===== src/rtl/imem_fetch_ctrl.sv =====
// rtl/imem_fetch_ctrl.sv - instruction RAM sharing between program loader and fetch sequencer
module imem_fetch_ctrl #(
    parameter int ADDR_W = 32,
    parameter int WORD_W = 32,
    parameter int DEPTH = 128,
    parameter logic [ADDR_W-1:0] RESET_PC = '0
) (
    input  logic              clk,
    input  logic              rst,
    input  logic              ld_valid,
    output logic              ld_ready,
    input  logic [ADDR_W-1:0] ld_addr,
    input  logic [WORD_W-1:0] ld_data,
    input  logic              ld_done,
    input  logic              ld_req,
    output logic              ld_err,
    input  logic              fetch_en,
    input  logic              jump,
    input  logic [ADDR_W-1:0] jump_target,
    output logic              inst_valid,
    input  logic              inst_ready,
    output logic [WORD_W-1:0] inst,
    output logic [ADDR_W-1:0] inst_pc,
    output logic [ADDR_W-1:0] mem_addr,
    output logic              mem_rd_en,
    output logic              mem_wr_en,
    output logic [WORD_W-1:0] mem_data_in,
    input  logic [WORD_W-1:0] mem_data_out
);

    typedef enum logic [1:0] {S_LOAD, S_ISSUE, S_CAPTURE, S_HOLD} state_t;

    localparam logic [WORD_W-1:0] NOP = WORD_W'(32'h0000_0013);

    state_t            state_q, state_d;
    logic [ADDR_W-1:0] pc_q, pc_d;
    logic [WORD_W-1:0] inst_q, inst_d;
    logic [ADDR_W-1:0] inst_pc_q, inst_pc_d;
    logic              inst_valid_q, inst_valid_d;
    logic              ld_err_q, ld_err_d;

    logic [ADDR_W-1:0] ld_idx, pc_idx, target_al;
    logic              ld_in_range, pc_in_range;

    assign ld_idx      = ld_addr >> 2;
    assign pc_idx      = pc_q >> 2;
    assign ld_in_range = ld_idx < ADDR_W'(DEPTH);
    assign pc_in_range = pc_idx < ADDR_W'(DEPTH);
    assign target_al   = jump_target & ~ADDR_W'(3);

    assign mem_data_in = ld_data;
    assign inst        = inst_q;
    assign inst_pc     = inst_pc_q;
    assign inst_valid  = inst_valid_q;
    assign ld_err      = ld_err_q;

    // RAM strobes are combinational so a load write or fetch read lands in the same cycle.
    always_comb begin
        state_d      = state_q;
        pc_d         = pc_q;
        inst_d       = inst_q;
        inst_pc_d    = inst_pc_q;
        inst_valid_d = inst_valid_q;
        ld_err_d     = ld_err_q;
        ld_ready     = 1'b0;
        mem_rd_en    = 1'b0;
        mem_wr_en    = 1'b0;
        mem_addr     = '0;
        if (!rst) begin
            case (state_q)
                S_LOAD: begin
                    ld_ready = 1'b1;
                    if (ld_valid) begin
                        if (ld_in_range) begin
                            mem_wr_en = 1'b1;
                            mem_addr  = ld_idx;
                        end else begin
                            ld_err_d = 1'b1;
                        end
                    end
                    if (ld_done) begin
                        pc_d    = RESET_PC;
                        state_d = S_ISSUE;
                    end
                end
                S_ISSUE: begin
                    if (ld_req) begin
                        state_d = S_LOAD;
                    end else if (jump) begin
                        pc_d = target_al;
                    end else if (fetch_en) begin
                        state_d = S_CAPTURE;
                        if (pc_in_range) begin
                            mem_rd_en = 1'b1;
                            mem_addr  = pc_idx;
                        end
                    end
                end
                S_CAPTURE: begin
                    if (jump) begin
                        pc_d    = target_al;
                        state_d = S_ISSUE;
                    end else begin
                        // pc is unchanged since ISSUE, so the range check still matches the read.
                        inst_d       = pc_in_range ? mem_data_out : NOP;
                        inst_pc_d    = pc_q;
                        inst_valid_d = 1'b1;
                        state_d      = S_HOLD;
                    end
                end
                S_HOLD: begin
                    if (inst_ready || jump) begin
                        inst_valid_d = 1'b0;
                        pc_d         = jump ? target_al : pc_q + ADDR_W'(4);
                        state_d      = S_ISSUE;
                    end
                end
                default: state_d = S_LOAD;
            endcase
        end
    end

    always_ff @(posedge clk) begin
        if (rst) begin
            state_q      <= S_LOAD;
            pc_q         <= RESET_PC;
            inst_q       <= '0;
            inst_pc_q    <= '0;
            inst_valid_q <= 1'b0;
            ld_err_q     <= 1'b0;
        end else begin
            state_q      <= state_d;
            pc_q         <= pc_d;
            inst_q       <= inst_d;
            inst_pc_q    <= inst_pc_d;
            inst_valid_q <= inst_valid_d;
            ld_err_q     <= ld_err_d;
        end
    end

endmodule


===== config.mk =====
export PLATFORM = ihp-sg13g2
export DESIGN_NAME = imem_fetch_ctrl
export DESIGN_NICKNAME = d
export VERILOG_FILES = /design/src/rtl/imem_fetch_ctrl.sv
export SDC_FILE = /design/constraint.sdc
export NUM_CORES = 1
export LEC_CHECK = 0
export BUFFER_PORTS_ARGS = -buffer_cell sg13g2_buf_2
export CORE_MARGIN = 18
export CORE_UTILIZATION = 50
export CTS_CLUSTER_SIZE = 4
export DETAILED_ROUTE_END_ITERATION = 10
export PLACE_DENSITY = 0.83
export SYNTH_ARGS = -nofsm -noshare
export SYNTH_HDL_FRONTEND = slang
export SYNTH_SLANG_ARGS = --single-unit

===== constraint.sdc =====
create_clock -name clk -period 4.1 [get_ports clk]
set_clock_uncertainty 0.05 [all_clocks]
set_input_delay 0.41 -clock clk [delete_from_list [all_inputs] [get_ports clk]]
set_output_delay 0.41 -clock clk [all_outputs]
set_load 0.01 [all_outputs]

==> impl_metrics.csv, run 1 <==
group,metric,value,unit
synthesis,syn_area,10200,um2
placement,gp_congestion,0.589,
power,p_leak,498,nW
floorplan,die_y,179,um
floorplan,taps,0,
min_path,hold_path_class,"primary input to register",
route,wl_per_cell,24.8,um
cells_and_area,final_util,64.8,%
route,detail_route.wirelength,24200,um
route,vias_per_cell,5.61,
worst_setup_path,critPathMaxFanout,8,
cts,ctsResizeCount,0,
synthesis,ys_ff_latch,96,
sta,rsz0062_at_grt,"no",
placement,port_buffers,173,
worst_setup_path,worstSetupStartpoint,"pc_q[25]",
floorplan,core,19900,um2
flow_run,maxCapViolCount,0,
sta,drv_slew,0,
sta,tns,0,ns
cts,htreeDepth,4,
power,peakVddDrop,3770,uV
grt,antenna_found_initial,0,
cts,cts-root-buf,"buf_8",
route,drc_errors,0,
cts,cts_buffer_depth,2,
synthesis,yosysUniqueCellTypes,31,
sta,tightest_slew,0.383,ns
route,drt_first_iter_violations,285,
route,antenna_left,0,
synthesis,synth_seq_area_share,46.0,%
synthesis,yosys_warnings,1,
worst_setup_path,arrival,1.77,ns
floorplan,ios,269,
worst_setup_path,worst_setup_path_start_kind,"register",
sta,fmax,448,MHz
cts,cts_tree,"built",
floorplan,initial_core_util,51.3,%
floorplan,die-area,32000,um2
cells_and_area,n_antenna_cell,0,
sta,setup_viol,0,
sta,maxSlewHeadroom,84.7,%
cts,insertion_delay,0.30,ns
worst_setup_path,r2r_start,"pc_q[2]",
synthesis,synth-main-ff-cell,"dfrbpq_1",
run_status,violations,"max-fanout violations",
placement,hpwlAfterDp,19300,um
cts,numCtsBuffers,17,
worst_setup_path,cp-end-kind,"output pin",
grt,gr-usage-all-layers,10.0,%
cells_and_area,drive_gt1_share,19.8,%
cells_and_area,layout.nets,1113,
route,num_vias,5465,
cells_and_area,n_fill_cell,1074,
floorplan,num_rows,37,
cts,cts.sinks,96,
route,drtPass1Iterations,4,
worst_setup_path,timing_worst_setup_path_type,"register to output pin",
grt,grt_pass1_wl,36800,um
sta,holdWs,0.239,ns
sta,hold_viol,0,
grt,grt_pass1_vias,5511,
synthesis,avgSynthCellArea,14.1,um2
sta,finalCritPeriodShare,54.4,%
sta,min_period,2.23,ns
power,powerDensity,190,nW/um2
sta,fanout_violations,1,
cts,clk_pin_slew_worst_paths,0.03,ns
cells_and_area,syn_to_final_growth,26.4,%
floorplan,die_w,179,um
min_path,min-delay-start,"jump_target[18]",
worst_setup_path,cp.required,3.64,ns
cts,postCtsHoldBufs,0,
grt,overflow,0,
synthesis,postSynthCellCount,726,
run_status,status,"complete, but fails checks",
grt,grt_max_degree,17,
cts,cts_setup_buffers,0,
cell families after synthesis:
family          after synthesis  share of synthesized area [%]
compound gates              176                           16.9
simple gates                305                           26.0
xor+xnor                      1                          0.142
other cells                   2                          0.142
flops                        96                           46.0
buf+inv                     143                           10.3
mux                           3                          0.532
flip-flops by register name, indices dropped and copies added (netlist names):
signal	count
inst_pc	30
inst_valid	1
inst	32
pc_q	30
ld_err	1
state_q	2
cell type report:
cell class / count / area, um2 / area share (%)
repair buffers: 236 / 2030 / 15.7
multi-input cells: 485 / 4460 / 34.5
tie cells: 123 / 893 / 6.91
inverters: 18 / 98.0 / 0.758
clock buffers: 17 / 749 / 5.80
flip-flops and latches: 96 / 4700 / 36.4
cell usage in the layout, fill, tap and decap left out, drive strengths merged:
cell type / n
a21o: 14
a21oi: 100
a221oi: 8
a22oi: 20
and2: 16
and3: 4
and4: 5
buf: 253
dfrbpq: 96
inv: 18
mux2: 3
nand2: 113
nand2b: 3
nand3: 46
nand3b: 3
nand4: 19
nor2: 36
nor2b: 6
nor3: 19
nor4: 17
o21ai: 34
or2: 14
or3: 2
or4: 2
tiehi: 96
tielo: 27
xor2: 1
path summary, 6_finish.rpt:
path,slack [ns],to,cells past startpoint
worst max register to register,2.25,pc_q[29],7
worst max-delay path,1.87,mem_addr[6],6
worst min register to register,0.24,inst[20],2
worst min-delay path,0.24,pc_q[18],3
per-stage QoR:
stage / instance area, um2 / std cells / power, mW / setup WS [ns]
finish: 12900 / 975 / 2.45 / 1.87
global route: 12900 / 975 / 2.53 / 1.71
CTS: 12900 / 975 / 2.46 / 1.83
detailed placement: 12200 / 958 / 1.60 / 1.99
global placement: 12200 / 958 / 1.59 / 2.04
floorplan: 11100 / 847 / 1.52 / 2.42
metal layers:
metal,GRT usage (%),vias to the layer above,wire (um)
Metal5,0,-,10
Metal4,0.0849,2,558
Metal3,16.4,124,11300
Metal2,24.4,2438,12300
Metal1,-,2901,-
worst max-delay path, stage by stage, from the launching register on:
cell      delay (ns)
dfrbpq_1        0.22
nor4_1          0.22
nand4_1         0.15
nor2_1          0.31
and3_1          0.33
a21o_1          0.16
buf_2           0.09
synth_stat cells (15+ instances only):
master	n	area, um2
nand4_1	19	207
nor2_1	36	261
inv_1	18	98.0
dfrbpq_1	96	4700
a22oi_1	20	217
nand2_1	113	820
nor4_1	15	163
and2_1	16	145
o21ai_1	34	308
a21oi_1	100	907
buf_1	115	835
nor3_1	18	163
nand3_1	46	417
power by group:
group          total [mW]  internal (mW)  switching (mW)
Sequential           1.34           1.31          0.0264
Combinational       0.249         0.0887           0.160
Clock               0.860          0.584           0.276
Note: power is estimated with default switching activity, not from simulation.
==> run 2, diff against run 1 <==
Clock period 4.1 ns to 2.25 ns, I/O delays scaled along.
==> run 2 against run 1 <==
The run still ends with max-fanout violations unresolved; critical path depth stayed put; utilization is 0.25 points higher; critical endpoint is now mem_addr[3]; sequential power grew 83%; critical path type unchanged; highest routed layer unchanged.
==> impl_metrics.csv, run 2 (same netlist as run 1, synthesis figures left out) <==
group,metric,value,unit
power,powerDensity,345,nW/um2
cts,htreeDepth,4,
worst_setup_path,cp_slowest_cell,"and3_1",
cells_and_area,final_cells,981,
floorplan,die_y,179,um
grt,grt_pass1_wl,37200,um
cells_and_area,n_antenna_cell,0,
route,vias_per_cell,5.70,
sta,fmax,511,MHz
flow_run,maxCapViolCount,0,
floorplan,initial_core_util,51.3,%
cells_and_area,drive_gt1_share,19.9,%
power,clkPwrFrac,34.9,%
floorplan,core,19900,um2
route,detail_route.wirelength,24200,um
sta,fanout_violations,1,
min_path,hold_path_class,"primary input to register",
cts,cts-root-buf,"buf_8",
cts,cts_tree,"built",
floorplan,taps,0,
power,netSwitchingPower,0.841,mW
sta,holdWs,0.0496,ns
cts,insertion_delay,0.30,ns
sta,drv_slew,0,
cts,cts_buffer_depth,2,
cells_and_area,layout_commonest_cell,"buf_2",
route,wl_per_cell,24.7,um
cts,cts.sinks,96,
power,power.internal,3.63,mW
cts,numCtsBuffers,17,
sta,setup_slack,0.295,ns
grt,grt_pass1_vias,5640,
route,drt_first_iter_violations,352,
grt,overflow,0,
power,peakVddDrop,4910,uV
sta,tightest_slew,0.365,ns
cts,cts_setup_buffers,0,
route,num_vias,5591,
worst_setup_path,cp.required,1.98,ns
worst_setup_path,worst_setup_path_start_kind,"register",
worst_setup_path,arrival,1.68,ns
cells_and_area,layout.nets,1119,
placement,port_buffers,173,
placement,gp_congestion,0.579,
grt,grt_max_degree,17,
floorplan,ios,269,
route,antenna_left,0,
sta,min_period,1.96,ns
run_status,status,"complete, but fails checks",
grt,antenna_found_initial,0,
power,combPwrFrac,10.4,%
worst_setup_path,reg2reg_setup_slack,0.46,ns
cells_and_area,largest_reg_flops,32,
placement,dp_slack,0.520,ns
floorplan,die_w,179,um
worst_setup_path,timing_worst_setup_path_type,"register to output pin",
route,drtPass1Iterations,5,
worst_setup_path,cp_cell_sequence,"nor4_1 > nand4_1 > nor2_2 > and3_1 > a21o_1 > buf_2",
cts,postCtsHoldBufs,0,
placement,placedCellCount,964,
sta,rsz0062_at_grt,"no",
cts,clk_pin_slew_worst_paths,0.03,ns
cells_and_area,syn_to_final_growth,26.9,%
floorplan,num_rows,37,
cts,ctsResizeCount,0,
run_status,violations,"max-fanout violations",
sta,setup_viol,0,
sta,hold_viol,0,
route,drc_errors,0,
sta,maxSlewHeadroom,85.4,%
power,netSwitchingFraction,18.8,%
power,p_seq_share,54.7,%
worst_setup_path,critPathMaxFanout,8,
worst_setup_path,cp-end-kind,"output pin",
cells_and_area,n_fill_cell,1035,
worst_setup_path,cp_slowest_stage_delay,0.28,ns
cells_and_area,layout_common_cells,"174 x buf_2, 113 x nand2_1, 100 x a21oi_1",
sta,tns,0,ns
floorplan,die-area,32000,um2
power,p_leak,502,nW
sta,finalCritPeriodShare,86.9,%
grt,gr-usage-all-layers,10.2,%
placement,hpwlAfterDp,19400,um
power,p_total,4.47,mW
[run 2: cell types whose count changed in the layout (fill, tap and decap cells not counted)]
cell	previous run	this run
nor2_2	0	1
buf_1	63	68
buf_2	173	174
nor2_1	36	35
[run 2: routing by layer]
metal   GRT usage, %  routed length, um  up-vias
Metal2          25.4              12100     2496
Metal3          16.2              11100      180
Metal4        0.0849                997        3
Metal1             -                  -     2912
Metal5             0                  2        -
[run 2: final timing paths]
path	startpoint	cells past startpoint	to
hold / removal	jump_target[18]	3	pc_q[18]
setup reg to reg	state_q[1]	7	pc_q[23]
hold reg to reg	ld_err	2	ld_err
setup / recovery	pc_q[25]	6	mem_addr[3]
[run 2: power groups by stage]
stage                     registers [mW]  clock network (mW)  logic (mW)
after floorplan                     2.44                   0       0.321
after global placement              2.46                   0       0.444
after detailed placement            2.47                   0       0.452
after CTS                           2.44                1.58       0.458
after global routing                2.45                1.65       0.521
final                               2.45                1.56       0.467
[run 2: cell type report]
class / count / area [um2] / share of cell area [%]
inverters: 18 / 98.0 / 0.755
tie cells: 123 / 893 / 6.88
multi-input cells: 485 / 4460 / 34.4
clock buffers: 17 / 749 / 5.77
flip-flops and latches: 96 / 4700 / 36.2
repair buffers: 242 / 2070 / 16.0
[run 2: through the flow]
stage                     area (um2)  utilization, %
after global routing           13000            65.1
after floorplan                11100               -
after detailed placement       12200            61.3
final                          13000            65.1
after global placement         12200            61.3
after CTS                      13000            65.1
[run 2: worst max-delay path: cells and delay by family (launching register included)]
kind | cells | cell delay, ns
AO/OA/AOI/OAI | 1 | 0.15
buffers and inverters | 1 | 0.09
flip-flops | 1 | 0.22
AND/OR/NAND/NOR | 4 | 0.93
